==> src/rtl/gcd_operand_feeder.sv <==
// Buffers operand pairs in a small FIFO and issues them one at a time to the GCD core.
// It waits for core_done or a timeout, then holds the result record until the consumer accepts it.
module gcd_operand_feeder #(
  parameter int WIDTH   = 5,
  parameter int DEPTH   = 4,
  parameter int TIMEOUT = 64
) (
  input  logic             clk,
  input  logic             rst,
  input  logic             in_valid,
  output logic             in_ready,
  input  logic [WIDTH-1:0] in_a,
  input  logic [WIDTH-1:0] in_b,
  output logic [WIDTH-1:0] core_a,
  output logic [WIDTH-1:0] core_b,
  output logic             core_start,
  input  logic             core_done,
  input  logic [WIDTH-1:0] core_result,
  output logic             out_valid,
  input  logic             out_ready,
  output logic [WIDTH-1:0] out_a,
  output logic [WIDTH-1:0] out_b,
  output logic [WIDTH-1:0] out_result,
  output logic             out_err
);

  localparam int PW = $clog2(DEPTH);
  localparam int CW = $clog2(DEPTH + 1);
  localparam int TW = $clog2(TIMEOUT);

  typedef enum logic [1:0] {S_IDLE, S_WAIT, S_HOLD} state_t;

  state_t           state_q, state_d;
  logic [TW-1:0]    timer_q, timer_d;
  logic [PW-1:0]    wr_ptr_q, rd_ptr_q;
  logic [CW-1:0]    count_q;
  logic [WIDTH-1:0] fifo_a_q [DEPTH];
  logic [WIDTH-1:0] fifo_b_q [DEPTH];

  logic             start_q, start_d;
  logic [WIDTH-1:0] core_a_q, core_a_d, core_b_q, core_b_d;
  logic             out_valid_q, out_valid_d, out_err_q, out_err_d;
  logic [WIDTH-1:0] out_a_q, out_a_d, out_b_q, out_b_d, out_result_q, out_result_d;

  logic push, pop;

  assign in_ready = (count_q != CW'(DEPTH));
  assign push     = in_valid && in_ready;
  assign pop      = (state_q == S_IDLE) && (count_q != '0);

  // Storage needs no reset: pointers and count define which entries are live.
  always_ff @(posedge clk) begin
    if (push) begin
      fifo_a_q[wr_ptr_q] <= in_a;
      fifo_b_q[wr_ptr_q] <= in_b;
    end
  end

  always_ff @(posedge clk) begin
    if (rst) begin
      wr_ptr_q <= '0;
      rd_ptr_q <= '0;
      count_q  <= '0;
    end else begin
      if (push) wr_ptr_q <= wr_ptr_q + PW'(1);
      if (pop)  rd_ptr_q <= rd_ptr_q + PW'(1);
      case ({push, pop})
        2'b10:   count_q <= count_q + CW'(1);
        2'b01:   count_q <= count_q - CW'(1);
        default: count_q <= count_q;
      endcase
    end
  end

  always_comb begin
    state_d      = state_q;
    timer_d      = timer_q;
    start_d      = 1'b0;
    core_a_d     = core_a_q;
    core_b_d     = core_b_q;
    out_valid_d  = out_valid_q;
    out_err_d    = out_err_q;
    out_a_d      = out_a_q;
    out_b_d      = out_b_q;
    out_result_d = out_result_q;
    case (state_q)
      S_IDLE: begin
        if (pop) begin
          core_a_d = fifo_a_q[rd_ptr_q];
          core_b_d = fifo_b_q[rd_ptr_q];
          start_d  = 1'b1;
          timer_d  = '0;
          state_d  = S_WAIT;
        end
      end
      S_WAIT: begin
        // A done strobe on the final timer cycle still counts as success.
        if (core_done) begin
          out_result_d = core_result;
          out_a_d      = core_a_q;
          out_b_d      = core_b_q;
          out_err_d    = 1'b0;
          out_valid_d  = 1'b1;
          state_d      = S_HOLD;
        end else if (timer_q == TW'(TIMEOUT - 1)) begin
          out_result_d = '0;
          out_a_d      = core_a_q;
          out_b_d      = core_b_q;
          out_err_d    = 1'b1;
          out_valid_d  = 1'b1;
          state_d      = S_HOLD;
        end else begin
          timer_d = timer_q + TW'(1);
        end
      end
      S_HOLD: begin
        if (out_ready) begin
          out_valid_d = 1'b0;
          state_d     = S_IDLE;
        end
      end
      default: state_d = S_IDLE;
    endcase
  end

  always_ff @(posedge clk) begin
    if (rst) begin
      state_q      <= S_IDLE;
      timer_q      <= '0;
      start_q      <= 1'b0;
      core_a_q     <= '0;
      core_b_q     <= '0;
      out_valid_q  <= 1'b0;
      out_err_q    <= 1'b0;
      out_a_q      <= '0;
      out_b_q      <= '0;
      out_result_q <= '0;
    end else begin
      state_q      <= state_d;
      timer_q      <= timer_d;
      start_q      <= start_d;
      core_a_q     <= core_a_d;
      core_b_q     <= core_b_d;
      out_valid_q  <= out_valid_d;
      out_err_q    <= out_err_d;
      out_a_q      <= out_a_d;
      out_b_q      <= out_b_d;
      out_result_q <= out_result_d;
    end
  end

  assign core_a     = core_a_q;
  assign core_b     = core_b_q;
  assign core_start = start_q;
  assign out_valid  = out_valid_q;
  assign out_err    = out_err_q;
  assign out_a      = out_a_q;
  assign out_b      = out_b_q;
  assign out_result = out_result_q;

endmodule

==> config.mk <==
export PLATFORM = asap7
export DESIGN_NAME = gcd_operand_feeder
export DESIGN_NICKNAME = d
export VERILOG_FILES = /design/src/rtl/gcd_operand_feeder.sv
export SDC_FILE = /design/constraint.sdc
export NUM_CORES = 1
export LEC_CHECK = 0
export BUFFER_PORTS_ARGS = -buffer_cell BUFx2_ASAP7_75t_R
export CAP_MARGIN = 10
export CORE_AREA = 3 3 13.7 16.5
export CORNER = TC
export DETAILED_ROUTE_END_ITERATION = 10
export DIE_AREA = 0 0 16.7 19.5
export PLACE_DENSITY = 0.7
export REMOVE_ABC_BUFFERS = 1
export SLEW_MARGIN = 20
export SYNTH_ARGS = -nofsm -noshare
export SYNTH_HDL_FRONTEND = slang
export SYNTH_SLANG_ARGS = --single-unit
==> constraint.sdc <==
# times in ps, capacitances in fF
create_clock -name clk -period 470 [get_ports clk]
set_input_delay 94 -clock clk [delete_from_list [all_inputs] [get_ports clk]]
set_output_delay 94 -clock clk [all_outputs]
set_load 1 [all_outputs]
# Word level (Yosys, flattened, before mapping)
# Memories as Yosys holds them, arrays and structs flattened. A register that Yosys moved wholly into a read port is not among the register bits.
# Cells that the tools add are included.
# W data, S select, Z words.
# word_totals
ramBits	40
word_cells	68
ff_bits	33
n_memories	2
# classes
reduce_logical	14
addsub	5
bitwise_logic	1
eq_ne	11
muxes	24
# memory_table
name	depth	width	read_ports	rd_ports_with_merged_regs	wr	line	source
fifo_a_q	4	5	1	1	1	37	logic [WIDTH-1:0] fifo_a_q [DEPTH];
fifo_b_q	4	5	1	1	1	38	logic [WIDTH-1:0] fifo_b_q [DEPTH];
# op_table
cell	count
$mux W5	6
$mux W6	3
$pmux W6 S2	1
$mux W2	4
$ne A2 B2 Y1 const B	4
$reduce_bool A2 Y1	4
$mux W1	7
$add A6 B1 Y6 const B	1
$eq A6 B6 Y1 const B	1
$ne A3 B3 Y1 const B	2
$pmux W2 S3	1
$pmux W3 S2	1
$reduce_and A3 Y1	2
$add A2 B1 Y2 const B	2
$eq A2 B1 Y1 const B	2
$eq A2 B2 Y1 const B	2
$reduce_and A2 Y1	2
$reduce_and A4 Y1	1
$add A3 B1 Y3 const B	1
$reduce_bool A3 Y1	1
$sub A3 B1 Y3 const B	1
$logic_and A1 B1 Y1	2
$logic_not A2 Y1	1
$pmux W1 S2	1
2 further kinds	2

# Logic depth before layout (Yosys ltp)
# Gate-level depths: netlist of the first run.
# logic_depth
ltp_word	4
ltp_mapped	6

# Worst setup path before layout of the first run
# OpenSTA, ideal clock, no wires.
# synth_path
path_kind	input to register
startpoint	input port core_done
endpoint	register out_b_q[2] (netlist: out_b[2])
arrival_time_ps	218.7
required_time_ps	449.8
slack_ps	231.1
path_buffers	1
setup_time_ps	20.2
cell_stages	5
cell_sequence	INVx1 -> OAI21x1 -> NAND2x2 -> BUFx6f -> OA211x2
# synth_between
elab_chain_cells	2
# synth_lines
item	line	source
start, declared	17	input logic core_done,
$reduce_bool A2 Y1 (no line)	-	
$reduce_and A2 Y1 (no line)	-	
end signal, assigned	147	out_b_q <= out_b_d;
end, declared	43	logic [WIDTH-1:0] out_a_q, out_a_d, out_b_q, out_b_d, out_result_q, out_result_d;
# Several ways; a longest one is shown, not always the timed one.
# A chain may end at the register's enable or synchronous reset.

# Worst setup path in the final report of the first run
# layout_path
startpoint	register count_q[1]
endpoint	output port in_ready
# layout_between
elab_chain_cells	1
# layout_lines
item	line	source
start, declared	36	logic [CW-1:0] count_q;
start signal, assigned	68	2'b10: count_q <= count_q + CW'(1);
start signal, assigned	69	2'b01: count_q <= count_q - CW'(1);
start signal, assigned	70	default: count_q <= count_q;
$ne A3 B3 Y1	47	assign in_ready = (count_q != CW'(DEPTH));
end, declared	11	output logic in_ready,
# No other way between the ends.

==> flow_summary.ini, run 1 <==
[outcome]
outcome = finished, final reports clean

[setup_path]
r2r_slack_ps = 180
critical_path_required_ps = 376
cp_slowest_stage_delay_ps = 74
startpoint = count_q[1]
cp_max_fo = 5
r2r-end = fifo_a_q[0][4]
reg2reg_depth = 3
crit_type = reg -> out
crit_path_end_kind = output port
start_kind = flip-flop
worstPathArrival_ps = 225
r2r_start = wr_ptr_q[0]
crit_slowest_cell = DFFHQNx1
cp_cell_sequence = NAND2x1 > OR2x2 > BUFx2

[routing]
postRouteAntennaNets = 0
finalWirelength_mm = 1.138
wire_per_inst_um = 1.962
viasPerCell = 6.631
vias = 3846
drc = 0
dr.pass1.iters = 3
drt_iter0_drc = 78

[layout]
synthToLayoutAreaGrowth_pct = 11.13
n_fill_cell = 689
stdcell_area_um2 = 61.27
drive_above_1_share_pct = 33.61
layout_common_cells = DFFHQNx1 (83), INVx1 (81), BUFx2 (49)
fin_nets = 498
final_common_cell = DFFHQNx1
diodes = 0

[die]
row_count = 49
die_w_um = 16.70
die_area_um2 = 325.7
start_util_pct = 39.17
chipHeight_um = 19.50
core-area_um2 = 140.7
io_pins = 49

[hold_path]
hold_depth = 2
hp-class = in -> reg
min_from = rst
min_to = out_valid

[power_and_ir_drop]
leakage_uw = 0.05372
intPower_uw = 401.7
pwr_density_cell_nw_per_um2 = 9025
p_sw_share_pct = 27.33
seqPwrFrac_pct = 51.5
p_comb_share_pct = 24.5
clockPowerShare_pct = 24.0
p_switching_uw = 151.1
ir_drop_uv = 2984

[sta]
setup_slack_ps = 151.2
setup-violations-final = 0
clock_skew_ps = 4.078
finalCriticalPeriod_ps = 318.8
rsz0062_at_grt = false
fin_crit_sh_pct = 67.82
report.final.hold_viol_count = 0
whs_ps = 48.27
relSlewSlack_pct = 59.17
worst_pin_slew_ps = 130.7
slew_violations = 0
tns_ps = 0
clock.fmax_mhz = 3137

[place]
place_congestion = 0.5283
portBuffers = 48
placed_area_um2 = 59.52
place_ws_ps = 161.6
place_hpwl_um = 862.3

[global_route]
grt_max_degree = 35
grt_overflow = 0
grt_pass1_wl_mm = 1.777
grt_pass1_vias = 3523
track_usage_pct = 4.127

[clock_network]
cts-resized-gates = 0
cts_setup_buffers = 0
hold_buffers = 0
cts.clk_slew.worst_paths_ps = 25
htree_levels = 3
clock-sinks = 83
cts_buffer_depth = 2
cts_tree = done
cts_buffers = 9
clkLatencyLatePin_ps = 64
root_buffer = BUFx4

[logic_synthesis]
ys_seq_area_share_pct = 43.90
synth.top_cell.area_share_pct = 43.90
synthDistinctLibCells = 29
synth.avg_cell_area_um2 = 0.1247
ys_top_cells_by_area = DFFHQNx1 (44%), OA211x2 (8.3%), AO21x1 (7.1%)
synth-seq-cells = 83
ys_warn_count = 1
synthCells = 442
synth_area_leader_cell = DFFHQNx1
synthesis.area_um2 = 55.13

[flow_run]
maxCapViolCount = 0
-- per-layer routing --
layer / up-vias / wire length (µm) / part of all wire (%) / global-route usage [%]
M1: 1560 / - / - / -
M2: 2061 / 427 / 38 / 8.687
M3: 192 / 559 / 49 / 8.203
M4: 33 / 106 / 9.3 / 1.499
M5: 0 / 44 / 3.9 / 1.649
M6: 0 / 0 / 0 / 0
M7: - / 0 / 0 / 0
-- flip-flops by register name, summed over array words and instances (netlist names) --
register / cells
core_a: 5
core_b: 5
core_start: 1
count_q: 3
fifo_a_q: 20
fifo_b_q: 20
out_a: 5
out_b: 5
out_err: 1
out_result: 5
out_valid: 1
rd_ptr_q: 2
state_q: 2
timer_q: 6
wr_ptr_q: 2
-- logic make-up (layout without fill, tap and decap cells) --
| kind of cell | Yosys count | in the layout | share of synthesized area, % |
|---|---|---|---|
| xor gates and xnor gates | 2 | 2 | 0.5819 |
| and+or+nand+nor | 118 | 118 | 19.65 |
| buffers and inverters | 108 | 148 | 10.63 |
| AOI/OAI and AO/OA | 131 | 131 | 25.23 |
| DFF | 83 | 83 | 43.90 |
-- worst max path at each step --
stage | endpoint | slack, ps
final | in_ready | 151
after global routing | in_ready | 144
after CTS | in_ready | 151
after detailed placement | out_a[1] | 162
after global placement | out_b[3] | 166
after floorplan | fifo_a_q[2][0] | 133
-- synth_stat cells, drive strengths merged --
library cell and n:
DFFHQN 83, INV 81, AO21 45, AND3 39, OA211 39, NAND2 30, BUF 27, OA21 26
AND2 17, OR4 16, AOI21 9, OR3 8, AO32 5, OR2 4, OAI21 3, AO31 2
NOR2 2, XNOR2 2, AND5 1, AO221 1, AOI211 1, NAND3 1
-- power by group through the flow --
| stage | logic (µW) | registers, µW | clock network (µW) |
|---|---|---|---|
| final | 135 | 285 | 133 |
| after detailed placement | 135 | 294 | 0 |
| after global placement | 134 | 294 | 0 |
| after global routing | 143 | 287 | 140 |
| after CTS | 136 | 285 | 134 |
| after floorplan | 104 | 298 | 0 |
-- critical path: cells and delay by family (launching register included) --
kind | cells | cell delay, ps
simple gates | 2 | 67
flops | 1 | 74
buf+inv | 1 | 18
-- through the flow --
| stage | power [µW] | util, % | cells |
|---|---|---|---|
| 6_report | 552.9 | 43.53 | 580 |
| 5_1_grt | 569.9 | 43.53 | 580 |
| 4_1_cts | 555.2 | 43.53 | 580 |
| 3_5_place_dp | 429.7 | 42.29 | 565 |
| 3_3_place_gp | 428.0 | 42.29 | 565 |
| 2_1_floorplan | 402.0 | - | 415 |
-- cell type report --
cell class | count | area [µm²] | area share [%]
Tap cell | 98 | 2.858 | 4.664
Timing Repair Buffer | 52 | 3.849 | 6.283
Clock buffer | 15 | 1.750 | 2.856
Sequential cell | 83 | 24.20 | 39.50
Inverter | 81 | 3.543 | 5.783
Multi-Input combinational cell | 251 | 25.06 | 40.91
No activity file was read; power rests on OpenSTA's default activity.
==> run 2: changes to the inputs <==
--- a/config.mk
+++ b/config.mk
@@ -5,13 +5,14 @@
 export SDC_FILE = /design/constraint.sdc
 export NUM_CORES = 1
 export LEC_CHECK = 0
+export ABC_AREA = 1
 export BUFFER_PORTS_ARGS = -buffer_cell BUFx2_ASAP7_75t_R
 export CAP_MARGIN = 10
-export CORE_AREA = 3 3 13.7 16.5
+export CORE_AREA = 3 3 14.2 17.2
 export CORNER = TC
 export DETAILED_ROUTE_END_ITERATION = 10
-export DIE_AREA = 0 0 16.7 19.5
-export PLACE_DENSITY = 0.7
+export DIE_AREA = 0 0 17.2 20.2
+export PLACE_DENSITY = 0.72
 export REMOVE_ABC_BUFFERS = 1
 export SLEW_MARGIN = 20
 export SYNTH_ARGS = -nofsm -noshare
==> constraint.sdc (replaced) <==
# times in ps, capacitances in fF
create_clock -name clk -period 280 [get_ports clk]
set_input_delay 56 -clock clk [delete_from_list [all_inputs] [get_ports clk]]
set_output_delay 56 -clock clk [all_outputs]
set_load 1 [all_outputs]
==> run 2 against run 1 <==
Compared with the run above:
- setup slack got worse by 130 ps
- clock power rose by 68%
- via count fell by 1.4%
- non-clock buffer count rose by 15
- core utilization rose by 1.7 points
- die area rose by 6.7%
- clock skew fell by 0.12 ps
- first-iteration DRC count fell by 41%
- largest power group is now combinational logic
==> flow_summary.ini, run 2 <==
[setup_path]
crit_slowest_cell = DFFHQNx1
r2r-end = fifo_a_q[2][1]
startpoint = count_q[0]
crit_path_end_kind = flip-flop
start_kind = flip-flop
crit_type = reg -> reg
r2r_slack_ps = 18
critical_path_required_ps = 338
r2r_start = count_q[0]
cp_cell_sequence = NAND2x1 > OAI21x1 > OR3x1 > BUFx3 > NAND2x1 > OAI21x1
cp_top_family = simple AND/OR/NAND/NOR gates
cp_slowest_stage_delay_ps = 67
reg2reg_depth = 6
worst-path-buf-inv = 1
cp_max_fo = 20
worstPathArrival_ps = 321

[clock_network]
cts_buffer_depth = 2
cts.clk_slew.worst_paths_ps = 25
htree_levels = 3
clkLatencyLatePin_ps = 63
cts_tree = done
cts_setup_buffers = 0
hold_buffers = 0
cts_buffers = 9
root_buffer = BUFx4
cts-resized-gates = 0
clock-sinks = 83

[sta]
finalCriticalPeriod_ps = 262.4
slew_violations = 0
fin_crit_sh_pct = 93.71
relSlewSlack_pct = 59.21
setup_slack_ps = 17.62
report.final.hold_viol_count = 0
clock_skew_ps = 3.958
setup-violations-final = 0
rsz0062_at_grt = false
worst_pin_slew_ps = 130.5
clock.fmax_mhz = 3811

[die]
core-area_um2 = 153.2
die_w_um = 17.20
start_util_pct = 39.85
die_area_um2 = 347.4
io_pins = 49
chipHeight_um = 20.20
row_count = 51

[power_and_ir_drop]
p_comb_share_pct = 43.2
p_total_uw = 1337
p_sw_share_pct = 37.22
ir_drop_uv = 6879
intPower_uw = 839.7
p_switching_uw = 497.7
clockPowerShare_pct = 16.8
leakage_uw = 0.05774
seqPwrFrac_pct = 40.0
pwr_density_cell_nw_per_um2 = 19320

[global_route]
grt_pass1_vias = 3663
grt_overflow = 0
grt_max_degree = 23
grt_pass1_wl_mm = 1.761
track_usage_pct = 3.836

[logic_synthesis]
synthCells = 496
synth_most_common_cell = INVx1
synthesis.area_um2 = 61.05
synth.avg_cell_area_um2 = 0.1231
ys_top_cells_by_area = DFFHQNx1 (40%), OAI21x1 (9.9%), NAND2x1 (9.3%)
synth_area_leader_cell = DFFHQNx1
yosys-top-cells-count = INVx1 (100), DFFHQNx1 (83), NAND2x1 (65)
ys_warn_count = 1
synthDistinctLibCells = 21
synth.top_cell.area_share_pct = 39.65
synthArstFlopShare_pct = 0
synth-seq-cells = 83
synthFlopType = DFFHQNx1
ys_seq_area_share_pct = 39.65

[layout]
drive_above_1_share_pct = 25.41
diodes = 0
n_fill_cell = 788
reg_top3 = fifo_a_q: 20 flops, fifo_b_q: 20 flops, timer_q: 6 flops
final_common_cell = INVx1
layout_common_cells = INVx1 (100), DFFHQNx1 (83), NAND2x1 (65)
stdcell_area_um2 = 69.23
synthToLayoutAreaGrowth_pct = 13.40
fin_nets = 571

[hold_path]
hp-class = in -> reg
hold_depth = 3
min_to = out_err
min_from = core_done

[routing]
finalWirelength_mm = 1.070
vias = 3791
viasPerCell = 5.770
drc = 0
wire_per_inst_um = 1.629
drt_iter0_drc = 46
postRouteAntennaNets = 0
dr.pass1.iters = 4

[outcome]
outcome = finished, final reports clean

[place]
placed_area_um2 = 67.48
portBuffers = 48
place_congestion = 0.4997
place_hpwl_um = 850.2
place_ws_ps = 25.51

[flow_run]
maxCapViolCount = 0
==> run 2: cell count changes after synthesis, moves of 19 or more <==
cell     before  now
AND3x1       38    3
AO21x1       45   23
AOI21x1       9   40
INVx1        81  100
NAND2x1      29   65
OA211x2      39    0
OAI21x1       3   52
==> run 2: area by class of cell <==
class,instances,area [µm²],share of cell area (%)
Clock inverter,2,0.1895,0.2738
Timing Repair Buffer,67,5.395,7.793
Multi-Input combinational cell,289,30.47,44.02
Tap cell,102,2.974,4.297
Inverter,101,4.432,6.403
Clock buffer,13,1.560,2.254
Sequential cell,83,24.20,34.96
==> run 2: metal layers <==
| metal | GRT usage [%] | routed length (µm) | vias to the layer above |
|---|---|---|---|
| M1 | - | - | 1656 |
| M2 | 8.596 | 477 | 1983 |
| M3 | 7.548 | 511 | 125 |
| M4 | 1.111 | 50 | 27 |
| M5 | 1.321 | 31 | 0 |
| M6 | 0 | 0 | 0 |
| M7 | 0 | 0 | - |
==> run 2: power by group through the flow <==
stage / clock network (µW) / logic (µW) / registers [µW]
6_report: 224 / 577 / 536
5_1_grt: 238 / 612 / 540
4_1_cts: 228 / 584 / 536
3_5_place_dp: 0 / 582 / 552
3_3_place_gp: 0 / 575 / 551
2_1_floorplan: 0 / 462 / 558
==> run 2: worst max-delay path by stage <==
stage | cells past startpoint | to | slack, ps
finish | 6 | fifo_a_q[2][1] | 18
global route | 6 | fifo_a_q[2][2] | 8
CTS | 3 | in_ready | 18
detailed placement | 6 | fifo_a_q[1][1] | 26
global placement | 6 | fifo_b_q[1][3] | 31
floorplan | 6 | out_a[0] | -45
==> run 2: per-stage QoR <==
step	setup TNS (ps)	utilization [%]	std cells	hold WS, ps
floorplan	-935.2	-	473	50.71
global placement	0	44.05	642	52.40
detailed placement	0	44.05	642	53.51
CTS	0	45.19	657	16.07
global route	0	45.19	657	14.16
finish	0	45.19	657	18.10
==> run 2: worst reg2reg max path: stages, from the launching register on <==
cell and delay [ps]:
DFFHQNx1 67, NAND2x1 31, OAI21x1 32, OR3x1 37, BUFx3 38, NAND2x1 38
OAI21x1 14
==> run 2: kinds of logic after synthesis <==
logic type / share of synthesized area [%]
AO/OA/AOI/OAI: 26.56
flip-flops: 39.65
XOR/XNOR: 0.5254
AND/OR/NAND/NOR: 22.83
buffers and inverters: 10.44
